File: config.mk
export PLATFORM = ihp-sg13g2
export DESIGN_NAME = sound_event_sequencer_flat
export DESIGN_NICKNAME = d
export VERILOG_FILES = /design/src/rtl/sound_pkg.sv /design/src/rtl/sound_event_sequencer_if.sv /design/src/rtl/sound_channel_timer.sv /design/src/rtl/sound_event_sequencer.sv /design/src/flat_wrapper.sv
export SDC_FILE = /design/constraint.sdc
export NUM_CORES = 1
export LEC_CHECK = 0
export ABC_AREA = 1
export BUFFER_PORTS_ARGS = -buffer_cell sg13g2_buf_4
export CORE_UTILIZATION = 37
export CTS_CLUSTER_SIZE = 5
export DETAILED_ROUTE_END_ITERATION = 8
export PLACE_DENSITY_LB_ADDON = 0.15
export RECOVER_POWER = 100
export SLEW_MARGIN = 20
export SYNTH_ARGS = -nofsm -noshare
export SYNTH_HDL_FRONTEND = slang
export SYNTH_HIERARCHICAL = 1
export SYNTH_SLANG_ARGS = --single-unit
File: constraint.sdc
create_clock -name clk -period 1.3 [get_ports clk]
set_clock_uncertainty 0.15 [all_clocks]
set_input_delay 0.065 -clock clk [delete_from_list [all_inputs] [get_ports clk]]
set_output_delay 0.065 -clock clk [all_outputs]
set_load 0.01 [all_outputs]
File: src/rtl/sound_pkg.sv
// Shared constants, types and the priority encoder for the sound event sequencer.
// Channel order in every vector is sheep, sword, player (index 0..2).
package sound_pkg;

  localparam int NUM_CH    = 3;
  localparam int CH_SHEEP  = 0;
  localparam int CH_SWORD  = 1;
  localparam int CH_PLAYER = 2;

  localparam int DEF_DUR_W      = 6;
  localparam int DEF_DUR_SHEEP  = 12;
  localparam int DEF_DUR_SWORD  = 6;
  localparam int DEF_DUR_PLAYER = 30;
  localparam int DEF_H_LAST     = 639;
  localparam int DEF_V_LAST     = 479;

  typedef enum logic {
    ST_IDLE    = 1'b0,
    ST_PLAYING = 1'b1
  } ch_state_e;

  typedef struct packed {
    logic sheep;
    logic sword;
    logic player;
    logic busy;
  } snd_out_t;

  // Fixed priority sheep > sword > player; masked channels keep running.
  function automatic snd_out_t arbitrate(input logic [NUM_CH-1:0] playing);
    snd_out_t o;
    o.sheep  = playing[CH_SHEEP];
    o.sword  = playing[CH_SWORD] & ~playing[CH_SHEEP];
    o.player = playing[CH_PLAYER] & ~playing[CH_SWORD] & ~playing[CH_SHEEP];
    o.busy   = |playing;
    return o;
  endfunction

endpackage

File: src/rtl/sound_event_sequencer_if.sv
// Game-logic side of the sequencer: raw collision levels and pixel position in,
// one-hot APU sound requests out.
interface sound_event_sequencer_if;
  logic       sheep_dragon_hit;
  logic       sword_dragon_hit;
  logic       player_dragon_hit;
  logic [9:0] x;
  logic [9:0] y;
  logic       SheepDragonCollision;
  logic       SwordDragonCollision;
  logic       PlayerDragonCollision;
  logic       sound_busy;

  modport master (
    output sheep_dragon_hit, sword_dragon_hit, player_dragon_hit, x, y,
    input  SheepDragonCollision, SwordDragonCollision, PlayerDragonCollision, sound_busy
  );

  modport slave (
    input  sheep_dragon_hit, sword_dragon_hit, player_dragon_hit, x, y,
    output SheepDragonCollision, SwordDragonCollision, PlayerDragonCollision, sound_busy
  );
endinterface

File: src/rtl/sound_channel_timer.sv
// One sound channel: rising-edge detect on the raw hit level, a frame-count-down
// burst timer and its IDLE/PLAYING state.
module sound_channel_timer
  import sound_pkg::*;
#(
  parameter int DUR_W = DEF_DUR_W
) (
  input  logic             clk,
  input  logic             reset,
  input  logic             hit,
  input  logic             frame_tick,
  input  logic [DUR_W-1:0] duration,
  output logic             playing,
  output logic [DUR_W-1:0] count
);

  ch_state_e        state_q, state_d;
  logic [DUR_W-1:0] count_q, count_d;
  logic             hit_q, hit_d;
  logic             rise;

  assign rise = hit & ~hit_q;

  always_comb begin
    state_d = state_q;
    count_d = count_q;
    hit_d   = hit;
    // A load beats a coincident tick so a fresh burst always starts at full length.
    if (rise && (duration != '0)) begin
      state_d = ST_PLAYING;
      count_d = duration;
    end else if ((state_q == ST_PLAYING) && frame_tick) begin
      if (count_q <= DUR_W'(1)) begin
        state_d = ST_IDLE;
        count_d = '0;
      end else begin
        count_d = count_q - 1'b1;
      end
    end
  end

  // The edge detector comes out of reset "already high", so a level held
  // across reset has to drop and rise again before it can trigger.
  always_ff @(posedge clk) begin
    if (!reset) begin
      state_q <= ST_IDLE;
      count_q <= '0;
      hit_q   <= 1'b1;
    end else begin
      state_q <= state_d;
      count_q <= count_d;
      hit_q   <= hit_d;
    end
  end

  assign playing = (state_q == ST_PLAYING);
  assign count   = count_q;

endmodule

File: src/rtl/sound_event_sequencer.sv
// Turns raw collision levels into fixed-length, one-hot APU sound bursts timed
// in video frames; holds the frame-tick generator and the output arbiter.
module sound_event_sequencer
  import sound_pkg::*;
#(
  parameter int H_LAST     = DEF_H_LAST,
  parameter int V_LAST     = DEF_V_LAST,
  parameter int DUR_W      = DEF_DUR_W,
  parameter int DUR_SHEEP  = DEF_DUR_SHEEP,
  parameter int DUR_SWORD  = DEF_DUR_SWORD,
  parameter int DUR_PLAYER = DEF_DUR_PLAYER
) (
  input  logic                    clk,
  input  logic                    reset,
  sound_event_sequencer_if.slave  bus
);

  logic                          at_end, at_end_q, at_end_d;
  logic                          frame_tick;
  logic [NUM_CH-1:0]             hit;
  logic [NUM_CH-1:0]             playing;
  logic [NUM_CH-1:0]             live;
  logic [NUM_CH-1:0][DUR_W-1:0]  dur;
  logic [NUM_CH-1:0][DUR_W-1:0]  count;
  snd_out_t                      out_q, out_d;

  // One tick per frame no matter how many clocks the last pixel is held.
  assign at_end     = (bus.x == 10'(H_LAST)) && (bus.y == 10'(V_LAST));
  assign frame_tick = at_end & ~at_end_q;

  assign hit[CH_SHEEP]  = bus.sheep_dragon_hit;
  assign hit[CH_SWORD]  = bus.sword_dragon_hit;
  assign hit[CH_PLAYER] = bus.player_dragon_hit;

  assign dur[CH_SHEEP]  = DUR_W'(DUR_SHEEP);
  assign dur[CH_SWORD]  = DUR_W'(DUR_SWORD);
  assign dur[CH_PLAYER] = DUR_W'(DUR_PLAYER);

  for (genvar c = 0; c < NUM_CH; c++) begin : g_ch
    sound_channel_timer #(.DUR_W(DUR_W)) u_timer (
      .clk        (clk),
      .reset      (reset),
      .hit        (hit[c]),
      .frame_tick (frame_tick),
      .duration   (dur[c]),
      .playing    (playing[c]),
      .count      (count[c])
    );
    assign live[c] = playing[c] & (count[c] != '0);
  end

  always_comb begin
    at_end_d = at_end;
    out_d    = arbitrate(live);
  end

  always_ff @(posedge clk) begin
    if (!reset) begin
      at_end_q <= 1'b0;
      out_q    <= '0;
    end else begin
      at_end_q <= at_end_d;
      out_q    <= out_d;
    end
  end

  assign bus.SheepDragonCollision  = out_q.sheep;
  assign bus.SwordDragonCollision  = out_q.sword;
  assign bus.PlayerDragonCollision = out_q.player;
  assign bus.sound_busy            = out_q.busy;

endmodule

File: src/flat_wrapper.sv
// flat-port wrapper written by rule: the top's interface ports become plain ports
module sound_event_sequencer_flat import sound_pkg::*;
#(
  parameter int H_LAST     = DEF_H_LAST,
  parameter int V_LAST     = DEF_V_LAST,
  parameter int DUR_W      = DEF_DUR_W,
  parameter int DUR_SHEEP  = DEF_DUR_SHEEP,
  parameter int DUR_SWORD  = DEF_DUR_SWORD,
  parameter int DUR_PLAYER = DEF_DUR_PLAYER
)
  (clk, reset, bus_sheep_dragon_hit, bus_sword_dragon_hit, bus_player_dragon_hit, bus_x, bus_y, bus_SheepDragonCollision, bus_SwordDragonCollision, bus_PlayerDragonCollision, bus_sound_busy);
  sound_event_sequencer_if bus_i ();
  input  logic clk;
  input  logic reset;
  input wire logic [$bits(bus_i.sheep_dragon_hit)-1:0] bus_sheep_dragon_hit;
  input wire logic [$bits(bus_i.sword_dragon_hit)-1:0] bus_sword_dragon_hit;
  input wire logic [$bits(bus_i.player_dragon_hit)-1:0] bus_player_dragon_hit;
  input wire logic [$bits(bus_i.x)-1:0] bus_x;
  input wire logic [$bits(bus_i.y)-1:0] bus_y;
  output wire logic [$bits(bus_i.SheepDragonCollision)-1:0] bus_SheepDragonCollision;
  output wire logic [$bits(bus_i.SwordDragonCollision)-1:0] bus_SwordDragonCollision;
  output wire logic [$bits(bus_i.PlayerDragonCollision)-1:0] bus_PlayerDragonCollision;
  output wire logic [$bits(bus_i.sound_busy)-1:0] bus_sound_busy;
  assign bus_i.sheep_dragon_hit = bus_sheep_dragon_hit;
  assign bus_i.sword_dragon_hit = bus_sword_dragon_hit;
  assign bus_i.player_dragon_hit = bus_player_dragon_hit;
  assign bus_i.x = bus_x;
  assign bus_i.y = bus_y;
  assign bus_SheepDragonCollision = bus_i.SheepDragonCollision;
  assign bus_SwordDragonCollision = bus_i.SwordDragonCollision;
  assign bus_PlayerDragonCollision = bus_i.PlayerDragonCollision;
  assign bus_sound_busy = bus_i.sound_busy;
  sound_event_sequencer #(.H_LAST(H_LAST), .V_LAST(V_LAST), .DUR_W(DUR_W), .DUR_SHEEP(DUR_SHEEP), .DUR_SWORD(DUR_SWORD), .DUR_PLAYER(DUR_PLAYER)) u_core (.clk(clk), .reset(reset), .bus(bus_i));
endmodule
==> results.sh, run 1 <==
export IMPL_wirelength_um=5802
export IMPL_power_frac_clock=0.235
export IMPL_critPathKind="in -> reg"
export IMPL_r2r_setup_slack_ns=0.16
export IMPL_vdd_drop_max_mv=7.705
export IMPL_required_ns=1.25
export IMPL_grt_total_usage=0.04892
export IMPL_num_antenna_cells=0
export IMPL_die_area_um2=17590
export IMPL_timing_final_crit_share=0.9614
export IMPL_cts_setup_buffers=0
export IMPL_vias_per_cell=4.561
export IMPL_holdPathStages=4
export IMPL_first_pass_iters=4
export IMPL_instances_no_fill=394
export IMPL_grt_pass1_wl_um=9763
export IMPL_p_int_mw=1.654
export IMPL_fp_dieH_um=132.6
export IMPL_nNetsFinal=418
export IMPL_setup_viol=0
export IMPL_cts_buffer_depth=2
export IMPL_yosys_area_top_type="dfrbpq_1"
export IMPL_die_w_um=132.6
export IMPL_netlist_top_cells_area="dfrbpq_1, nand2_1, nor2_1"
export IMPL_utilization=0.5131
export IMPL_hold_viol_final=1
export IMPL_root_buffer="buf_4"
export IMPL_dr_total_vias=1797
export IMPL_status="finished, violations left"
export IMPL_ant_nets=0
export IMPL_slew_headroom=0.9214
export IMPL_ys_seq_area_frac=0.4030
export IMPL_ios=29
export IMPL_startpoint_type="input port"
export IMPL_drc=0
export IMPL_fmax_mhz=800.1
export IMPL_clock_sinks=29
export IMPL_hpwl_um=4533
export IMPL_h_tree_depth=3
export IMPL_synth_top_area_frac=0.4030
export IMPL_swShare=0.1955
export IMPL_critical_path_peak_fanout=2
export IMPL_antenna_found_initial=0
export IMPL_fill_cells=589
export IMPL_synth_most_common_cell="nand2_1"
export IMPL_avgSynthCellArea_um2=12.77
export IMPL_timing_final_max_slew_violations=0
export IMPL_netlist_top_cells_count="nand2_1, nor2_1, dfrbpq_1"
export IMPL_stdcell_area_um2=4701
export IMPL_post_route_min_period_ns=1.250
export IMPL_gr_total_overflow=0
export IMPL_clock_latency_ns=0.22
export IMPL_crit_arrival_ns=1.20
export IMPL_switchingPower_mw=0.4020
export IMPL_cts_buffers=9
export IMPL_synthCells=276
export IMPL_start_util=0.3848
export IMPL_critPathCapture="u_core/at_end_q"
export IMPL_wl_per_cell_um=14.73
export IMPL_hold_slack_ns=-0.002394
export IMPL_worst_slew_pin_slew_ns=0.1971
export IMPL_gp_congestion=0.4593
export IMPL_clk_pin_slew_ns=0.04
export IMPL_portBuffers=28
export IMPL_maxCapViolations=0
export IMPL_r2r_end="u_core/g_ch[1].u_timer/count[1]"
export IMPL_drive_gt1_frac=0.1751
export IMPL_synth_seq_cells=29
export IMPL_area_delta_synth_final_pct=33.35
export IMPL_core_area_um2=9163
export IMPL_synth_warnings=7
export IMPL_netlist_area_um2=3525
export IMPL_rows=25
export IMPL_fin_setup_tns_ns=0
export IMPL_regToRegStartpoint="u_core/at_end_q"
export IMPL_dpl_cell_area_um2=4442
export IMPL_grt_max_degree=9
export IMPL_r2r_cells=7
export IMPL_total_leakage_power_nw=293.4
export IMPL_first_global_vias=1847
export IMPL_p_seq_frac=0.621
export IMPL_pwr_density_cell_nw_per_um2=437.5
export IMPL_p_comb_frac=0.144
export IMPL_violations="hold timing"
export IMPL_yosys_most_used_dff="dfrbpq_1"
export IMPL_dp_cells=374
export IMPL_cp_startpoint="bus_y[7]"
export IMPL_ys_types=21
export IMPL_drt_iter0_markers=85
export IMPL_taps=0
export IMPL_rsz0062_at_grt="false"
export IMPL_worstHoldPathType="in -> reg"
export IMPL_cts_resized=0
export IMPL_drv_fanout=0
export IMPL_worst_setup_path_end_kind="flip-flop"
export IMPL_cts_tree="done"
[cells in the final DEF, fill, tap and decap left out, types with 2 or more instances in the layout]
master / n
nand2_1: 76
nor2_1: 57
tiehi: 45
buf_4: 33
dfrbpq_1: 29
tielo: 20
nand3_1: 19
inv_1: 16
nor2_2: 16
nand2_2: 13
nand3b_1: 9
o21ai_1: 9
buf_1: 9
dlygate4sd3_1: 8
nor2b_1: 7
a21oi_1: 6
dlygate4sd2_1: 4
nor3_1: 3
inv_4: 3
xnor2_1: 3
xor2_1: 3
nor3_2: 2
[area by class of cell]
cell class,count,area (µm²),area share
flip-flops and latches,29,1421,0.3022
clock inverters,3,16.33,0.003474
inverters,16,103.4,0.02200
clock buffers,9,130.6,0.02779
multi-input cells,226,1947,0.4141
tie cells,65,471.7,0.1003
repair buffers,46,611.5,0.1301
[how the worst min path moves through the flow]
stage,start,to,slack [ns]
3_3_place_gp,bus_player_dragon_hit,u_core/g_ch[2].u_timer/hit_q,0.07
5_1_grt,reset,u_core/g_ch[0].u_timer/playing,0.02
2_1_floorplan,reset,u_core/g_ch[0].u_timer/hit_q,-0.02
4_1_cts,reset,u_core/g_ch[0].u_timer/playing,0.003
3_5_place_dp,bus_sword_dragon_hit,u_core/g_ch[1].u_timer/hit_q,0.07
6_report,reset,u_core/g_ch[0].u_timer/playing,-0.002
[what timing repair did]
action	in CTS	in global routing
setup endpoints to repair	0	0
hold endpoints to repair	5	0
hold buffers	8	0
[critical path, cell delays in order]
cell,delay (ns)
buf_4,0.06
nand2_1,0.05
nor3_1,0.09
nand2b_1,0.08
dlygate4sd3_1,0.39
nor3_1,0.08
dlygate4sd3_1,0.38
[per-layer routing]
metal,routed length (µm),track usage
Metal5,0,0
Metal4,24,0
Metal3,2636,0.07771
Metal2,3140,0.1235
[kinds of logic after synthesis]
family | after synthesis | synth area share
compound gates | 15 | 0.03860
xor+xnor | 6 | 0.02470
buf+inv | 16 | 0.02934
flops | 29 | 0.4030
other cells | 5 | 0.01029
simple gates | 205 | 0.4941
[flip-flops by register name, indices dropped and copies added, names as in the netlist]
| register | flops |
|---|---|
| u_core/g_ch.u_timer/count | 18 |
| u_core/g_ch.u_timer/hit_q | 3 |
| u_core/g_ch.u_timer/playing | 3 |
| u_core/at_end_q | 1 |
| u_core/bus.PlayerDragonCollision | 1 |
| u_core/bus.SheepDragonCollision | 1 |
| u_core/bus.SwordDragonCollision | 1 |
| u_core/bus.sound_busy | 1 |
[power by group through the flow]
stage	sequential [mW]	clock [mW]	combinational, mW
after detailed placement	1.29	0	0.286
after global placement	1.29	0	0.286
after floorplan	1.28	0	0.197
after CTS	1.28	0.503	0.299
after global routing	1.28	0.545	0.336
final	1.28	0.483	0.297
[through the flow]
stage               worst slack (ns)  power [mW]
floorplan                    0.06774       1.481
global placement            0.009422       1.577
detailed placement          0.006221       1.577
CTS                          0.03972       2.079
global route                0.008067       2.161
finish                       0.05016       2.057
Power figures use the tool's default switching activity.
==> run 2, diff against run 1 <==
--- a/config.mk
+++ b/config.mk
@@ -5,7 +5,6 @@
 export SDC_FILE = /design/constraint.sdc
 export NUM_CORES = 1
 export LEC_CHECK = 0
-export ABC_AREA = 1
 export BUFFER_PORTS_ARGS = -buffer_cell sg13g2_buf_4
 export CORE_UTILIZATION = 37
 export CTS_CLUSTER_SIZE = 5
==> run 2 against run 1 <==
Compared with the run above:
- maximum frequency is 2.3% higher
- global-route usage increased by 0.76 points
- routed wire length is 16% higher
- register-to-register slack about the same
- final cell count down 2.0%
- clock power is 1% lower
- setup slack improved by 0.028 ns
- the run now ends clean
- area after synthesis grew 4.1%
- total power down 3.3%
- largest power group unchanged
==> results.sh, run 2 <==
export IMPL_status="completed"
export IMPL_ys_seq_area_frac=0.3871
export IMPL_setup_viol=0
export IMPL_synthSimpleGateAreaFrac=0.3732
export IMPL_stdcell_area_um2=5004
export IMPL_worst_slew_pin_slew_ns=0.2259
export IMPL_fin_setup_tns_ns=0
export IMPL_worstHoldPathType="reg -> reg"
export IMPL_drc=0
export IMPL_yosys_area_top_type="dfrbpq_1"
export IMPL_maxCapViolations=0
export IMPL_p_seq_frac=0.638
export IMPL_gr_total_overflow=0
export IMPL_netlist_area_um2=3671
export IMPL_first_pass_iters=4
export IMPL_grt_total_usage=0.05655
export IMPL_total_leakage_power_nw=292.6
export IMPL_power_frac_clock=0.240
export IMPL_die_area_um2=18120
export IMPL_utilization=0.5355
export IMPL_post_route_min_period_ns=1.222
export IMPL_cts_tree="done"
export IMPL_pwr_density_cell_nw_per_um2=397.3
export IMPL_portBuffers=28
export IMPL_min_from="u_core/g_ch[0].u_timer/count[5]"
export IMPL_gp_congestion=0.4581
export IMPL_drive_gt1_frac=0.1865
export IMPL_synth_warnings=7
export IMPL_vias_per_cell=5.054
export IMPL_synth_area_mux_share=0.01483
export IMPL_synth_compound_area_frac=0.1586
export IMPL_taps=0
export IMPL_rsz0062_at_grt="true"
export IMPL_swShare=0.1841
export IMPL_rows=25
export IMPL_p_int_mw=1.622
export IMPL_multiInputGateArea_um2=2092
export IMPL_synth_most_common_cell="dfrbpq_1"
export IMPL_mostFrequentLayoutCells="tiehi, tielo, buf_4, dfrbpq_1, o21ai_1"
export IMPL_h_tree_depth=3
export IMPL_netlist_top_cells_count="dfrbpq_1, o21ai_1, inv_1, nor2_1, nand3_1"
export IMPL_switchingPower_mw=0.3659
export IMPL_clock_sinks=29
export IMPL_ant_nets=0
export IMPL_largest_reg_flops=18
export IMPL_regToRegStartpoint="u_core/g_ch[0].u_timer/count[1]"
export IMPL_fill_cells=545
export IMPL_drv_fanout=0
export IMPL_fmax_mhz=818.3
export IMPL_synth_top_area_frac=0.3871
export IMPL_clock_latency_ns=0.22
export IMPL_avgSynthCellArea_um2=14.92
export IMPL_synthXorXnorAreaFrac=0.01186
export IMPL_synthCells=246
export IMPL_fp_dieH_um=134.6
export IMPL_synth_seq_cells=29
export IMPL_netlist_top_cells_area="dfrbpq_1, o21ai_1, nor4_2"
export IMPL_first_global_vias=2002
export IMPL_ys_types=31
export IMPL_ios=29
export IMPL_drt_iter0_markers=126
export IMPL_vdd_drop_max_mv=3.200
export IMPL_required_ns=1.25
export IMPL_cts_buffers=9
export IMPL_critical_path_peak_fanout=6
export IMPL_cp_startpoint="bus_y[4]"
export IMPL_crit_arrival_ns=1.17
export IMPL_grt_pass1_wl_um=11470
export IMPL_yosys_most_used_dff="dfrbpq_1"
export IMPL_worst_setup_path_end_kind="flip-flop"
export IMPL_finalWorstSetupSlack_ns=0.07795
export IMPL_critPathKind="in -> reg"
export IMPL_area_delta_synth_final_pct=36.33
export IMPL_dr_total_vias=1951
export IMPL_p_comb_frac=0.122
export IMPL_startpoint_type="input port"
export IMPL_num_antenna_cells=0
export IMPL_hpwl_um=5314
export IMPL_wirelength_um=6758
export IMPL_synth_comb_area_leader="simple AND/OR/NAND/NOR gates"
export IMPL_cts_buffer_depth=2
export IMPL_dpl_cell_area_um2=4754
export IMPL_clk_pin_slew_ns=0.03
export IMPL_timing_final_crit_share=0.9400
export IMPL_regArea_um2=1421
export IMPL_die_w_um=134.6
export IMPL_slew_headroom=0.9099
export IMPL_pre_cts_ws_ns=-0.2595
export IMPL_antenna_found_initial=0
export IMPL_final_common_cell="tiehi"
export IMPL_nNetsFinal=410
export IMPL_root_buffer="buf_4"
export IMPL_core_area_um2=9344
export IMPL_timing_final_max_slew_violations=0
export IMPL_hold_viol_final=0
export IMPL_wl_per_cell_um=17.51
export IMPL_start_util=0.3928
export IMPL_grt_max_degree=9
==> run 2: cell types whose count changed after synthesis, sizes merged, moves of 10 or more <==
cell   before  now
o21ai       9   27
a21oi       6   18
nor4        0   10
nand2      89   13
nor2       73   20
nor3        5   16
==> run 2: cell type report <==
cell class / instances / area share
Clock inverter: 3 / 0.003263
Sequential cell: 29 / 0.2839
Clock buffer: 9 / 0.02611
Inverter: 17 / 0.01849
Tie cell: 86 / 0.1247
Timing Repair Buffer: 50 / 0.1255
Multi-Input combinational cell: 192 / 0.4181
==> run 2: worst paths after layout <==
check                                                        to  slack [ns]  depth (start not counted)
worst max-delay path            u_core/g_ch[0].u_timer/count[5]        0.08                         10
worst min-delay path            u_core/g_ch[0].u_timer/count[5]        0.18                          2
worst max register to register  u_core/g_ch[0].u_timer/count[1]        0.16                          4
worst min register to register  u_core/g_ch[0].u_timer/count[5]        0.18                          2
==> run 2: logic make-up after synthesis <==
group                  after synthesis
AO/OA/AOI/OAI                       57
XOR/XNOR                             3
buffers and inverters               20
flip-flops                          29
multiplexers                         3
other                                5
AND/OR/NAND/NOR                    129
==> run 2: per-stage QoR <==
step / total power, mW / hold slack [ns] / instances
global route: 2.098 / 0.2135 / 386
detailed placement: 1.509 / 0.08427 / 368
floorplan: 1.429 / -0.01171 / 327
global placement: 1.507 / 0.08371 / 368
CTS: 2.005 / 0.1832 / 385
finish: 1.988 / 0.1785 / 386
==> run 2: power groups by stage <==
stage / combinational [mW] / clock [mW] / sequential, mW
after CTS: 0.237 / 0.501 / 1.27
after floorplan: 0.155 / 0 / 1.27
final: 0.242 / 0.478 / 1.27
after global placement: 0.227 / 0 / 1.28
after detailed placement: 0.229 / 0 / 1.28
after global routing: 0.273 / 0.555 / 1.27
==> run 2: routing by layer <==
metal / wire [µm] / vias up / GRT usage
Metal1: - / 1102 / -
Metal2: 3981 / 819 / 0.1545
Metal3: 2677 / 30 / 0.08037
Metal4: 99 / 0 / 0.0002596
Metal5: 0 / - / 0
==> run 2: what timing repair did <==
action | 4_1_cts | 5_1_grt
pin swaps | 1 | 0
cloned | 0 | 0
setup buffers | 0 | 1
hold buffers | 5 | 0
gates resized for setup | 1 | 3
endpoints found under the hold margin | 17 | 0
setup endpoints to repair | 3 | 9
==> run 2: critical path: stages <==
cell and delay [ns]:
buf_4 0.06, and4_1 0.14, nand4_1 0.13, nor4_2 0.13
nor2b_2 0.16, buf_2 0.12, and2_2 0.14, nand2_2 0.06
o21ai_1 0.10, o21ai_1 0.07
==> run 3, diff against run 2 <==
--- a/config.mk
+++ b/config.mk
@@ -6,7 +6,9 @@
 export NUM_CORES = 1
 export LEC_CHECK = 0
 export BUFFER_PORTS_ARGS = -buffer_cell sg13g2_buf_4
+export CORE_MARGIN = 22
 export CORE_UTILIZATION = 37
+export CTS_CLUSTER_DIAMETER = 40
 export CTS_CLUSTER_SIZE = 5
 export DETAILED_ROUTE_END_ITERATION = 8
 export PLACE_DENSITY_LB_ADDON = 0.15
==> run 3 against run 2 <==
Compared with the run above:
- sequential power is essentially flat
- routed wire length grew 2.6%
- first-iteration DRC count shrank 29%
- final area grew 0.80%
- sequential share of layout area shrank 0.22 points
- count of clock-buffer cells in the layout is the same
- register-to-register slack gained 0.04 ns
- hold slack lost 0.00082 ns
- non-clock buffer count grew 1
- clock power grew 4%
- via count shrank 1.2%
- die area grew 14%
==> results.sh, run 3 (synthesis gave the netlist of run 2 again) <==
export IMPL_ios=29
export IMPL_clock_sinks=29
export IMPL_drive_gt1_frac=0.1860
export IMPL_startpoint_type="input port"
export IMPL_worst_setup_path_end_kind="flip-flop"
export IMPL_maxCapViolations=0
export IMPL_root_buffer="buf_4"
export IMPL_stdcell_area_um2=5044
export IMPL_grt_pass1_wl_um=11170
export IMPL_wirelength_um=6933
export IMPL_drt_iter0_markers=89
export IMPL_timing_final_max_slew_violations=0
export IMPL_slew_headroom=0.9168
export IMPL_grt_total_usage=0.05016
export IMPL_drc=0
export IMPL_largest_reg_flops=18
export IMPL_cp_top_family="simple AND/OR/NAND/NOR gates"
export IMPL_r2r_cells=4
export IMPL_h_tree_depth=3
export IMPL_fp_dieH_um=143.6
export IMPL_num_antenna_cells=0
export IMPL_timing_final_crit_share=0.9581
export IMPL_core_area_um2=9765
export IMPL_mostFrequentLayoutCells="tiehi, tielo, buf_4, dfrbpq_1, o21ai_1"
export IMPL_fmax_mhz=802.8
export IMPL_total_power_mw=2.009
export IMPL_taps=0
export IMPL_path_buf_inv=2
export IMPL_first_pass_iters=4
export IMPL_hpwl_um=5310
export IMPL_start_util=0.3759
export IMPL_pwr_density_cell_nw_per_um2=398.2
export IMPL_vdd_drop_max_mv=2.720
export IMPL_path_cells="buf_8, and4_1, nand4_1, nor4_2, nor2b_2, buf_2, and2_2, nand2_2, o21ai_1, o21ai_1"
export IMPL_utilization=0.5165
export IMPL_required_ns=1.25
export IMPL_wl_per_cell_um=17.91
export IMPL_nNetsFinal=411
export IMPL_regToRegStartpoint="u_core/g_ch[1].u_timer/count[4]"
export IMPL_die_area_um2=20620
export IMPL_antenna_found_initial=0
export IMPL_grt_max_degree=9
export IMPL_ant_nets=0
export IMPL_area_delta_synth_final_pct=37.42
export IMPL_final_common_cell="tiehi"
export IMPL_portBuffers=28
export IMPL_rows=26
export IMPL_multiInputGateArea_um2=2092
export IMPL_regArea_um2=1421
export IMPL_holdPathStages=2
export IMPL_r2r_end="u_core/bus.sound_busy"
export IMPL_cts_buffers=9
export IMPL_cp_slowest_cell="nor2b_2"
export IMPL_crit_top_cell="o21ai_1"
export IMPL_status="completed"
export IMPL_first_global_vias=1938
export IMPL_hold_viol_final=0
export IMPL_die_w_um=143.6
export IMPL_dpl_cell_area_um2=4748
export IMPL_critPathKind="in -> reg"
export IMPL_gr_total_overflow=0
export IMPL_cts_tree="done"
export IMPL_hold_path_endpoint="u_core/g_ch[2].u_timer/count[5]"
export IMPL_fill_cells=586
export IMPL_r2r_setup_slack_ns=0.20
export IMPL_crit_arrival_ns=1.20
export IMPL_gp_congestion=0.4606
export IMPL_clock_latency_ns=0.23
export IMPL_drv_fanout=0
export IMPL_dr_total_vias=1928
export IMPL_setup_viol=0
export IMPL_clk_pin_slew_ns=0.04
export IMPL_worst_slew_pin_slew_ns=0.2085
export IMPL_vias_per_cell=4.982
export IMPL_critical_path_peak_fanout=5
export IMPL_total_leakage_power_nw=314.9
export IMPL_worstHoldPathType="reg -> reg"
export IMPL_min_from="u_core/g_ch[2].u_timer/count[5]"
export IMPL_rsz0062_at_grt="true"
export IMPL_post_route_min_period_ns=1.246
export IMPL_max_stage_delay_ns=0.18
export IMPL_cts_buffer_depth=2
[run 3: repair_timing]
action	4_1_cts	5_1_grt
endpoints found under the setup margin	1	18
pin swaps	0	2
setup buffers	0	2
gates resized for setup	1	4
hold buffers	6	0
endpoints found under the hold margin	8	0
[run 3: how the worst max path moves through the flow]
stage / startpoint / to / slack, ns / depth (start not counted)
floorplan: bus_x[1] / u_core/g_ch[0].u_timer/count[5] / -0.06 / 8
global placement: bus_x[1] / u_core/g_ch[0].u_timer/count[3] / -0.19 / 10
detailed placement: bus_x[1] / u_core/g_ch[0].u_timer/count[1] / -0.24 / 9
CTS: bus_x[1] / u_core/g_ch[1].u_timer/count[3] / 0.04 / 10
global route: bus_x[1] / u_core/g_ch[2].u_timer/count[3] / -0.04 / 10
finish: bus_x[1] / u_core/g_ch[0].u_timer/count[5] / 0.05 / 10
[run 3: final cells by class]
class / count / share of cell area
multi-input combinational: 192 / 0.4147
sequential: 29 / 0.2817
timing repair buffer: 51 / 0.1324
tie: 86 / 0.1237
clock buffer: 9 / 0.02590
inverter: 17 / 0.01835
clock inverter: 3 / 0.003237
[run 3: tightest hold or removal path, stage by stage (launching register included)]
cell      delay [ns]
dfrbpq_1        0.20
o21ai_1         0.05
o21ai_1         0.05
[run 3: stage by stage]
| step | hold WS (ns) | setup WS, ns | cells | setup TNS, ns |
|---|---|---|---|---|
| CTS | 0.1754 | 0.03669 | 385 | 0 |
| global placement | 0.08294 | -0.1880 | 367 | -2.782 |
| detailed placement | 0.08455 | -0.2381 | 367 | -3.587 |
| global route | 0.2053 | -0.03818 | 387 | -0.2697 |
| floorplan | -0.01171 | -0.05630 | 327 | -0.5753 |
| finish | 0.1777 | 0.05442 | 387 | 0 |
[run 3: metal layers]
layer / part of all wire / vias up / global-route usage / routed length [µm]
Metal2: 0.62 / 805 / 0.1384 / 4291
Metal1: - / 1104 / - / -
Metal3: 0.37 / 19 / 0.07093 / 2589
Metal5: 0 / - / 0 / 0
Metal4: 0.0075 / 0 / 0 / 52
[run 3: power breakdown]
part,internal [mW],switching (mW)
logic,0.125,0.121
registers,1.24,0.0259
clock network,0.260,0.236
total,1.63,0.383
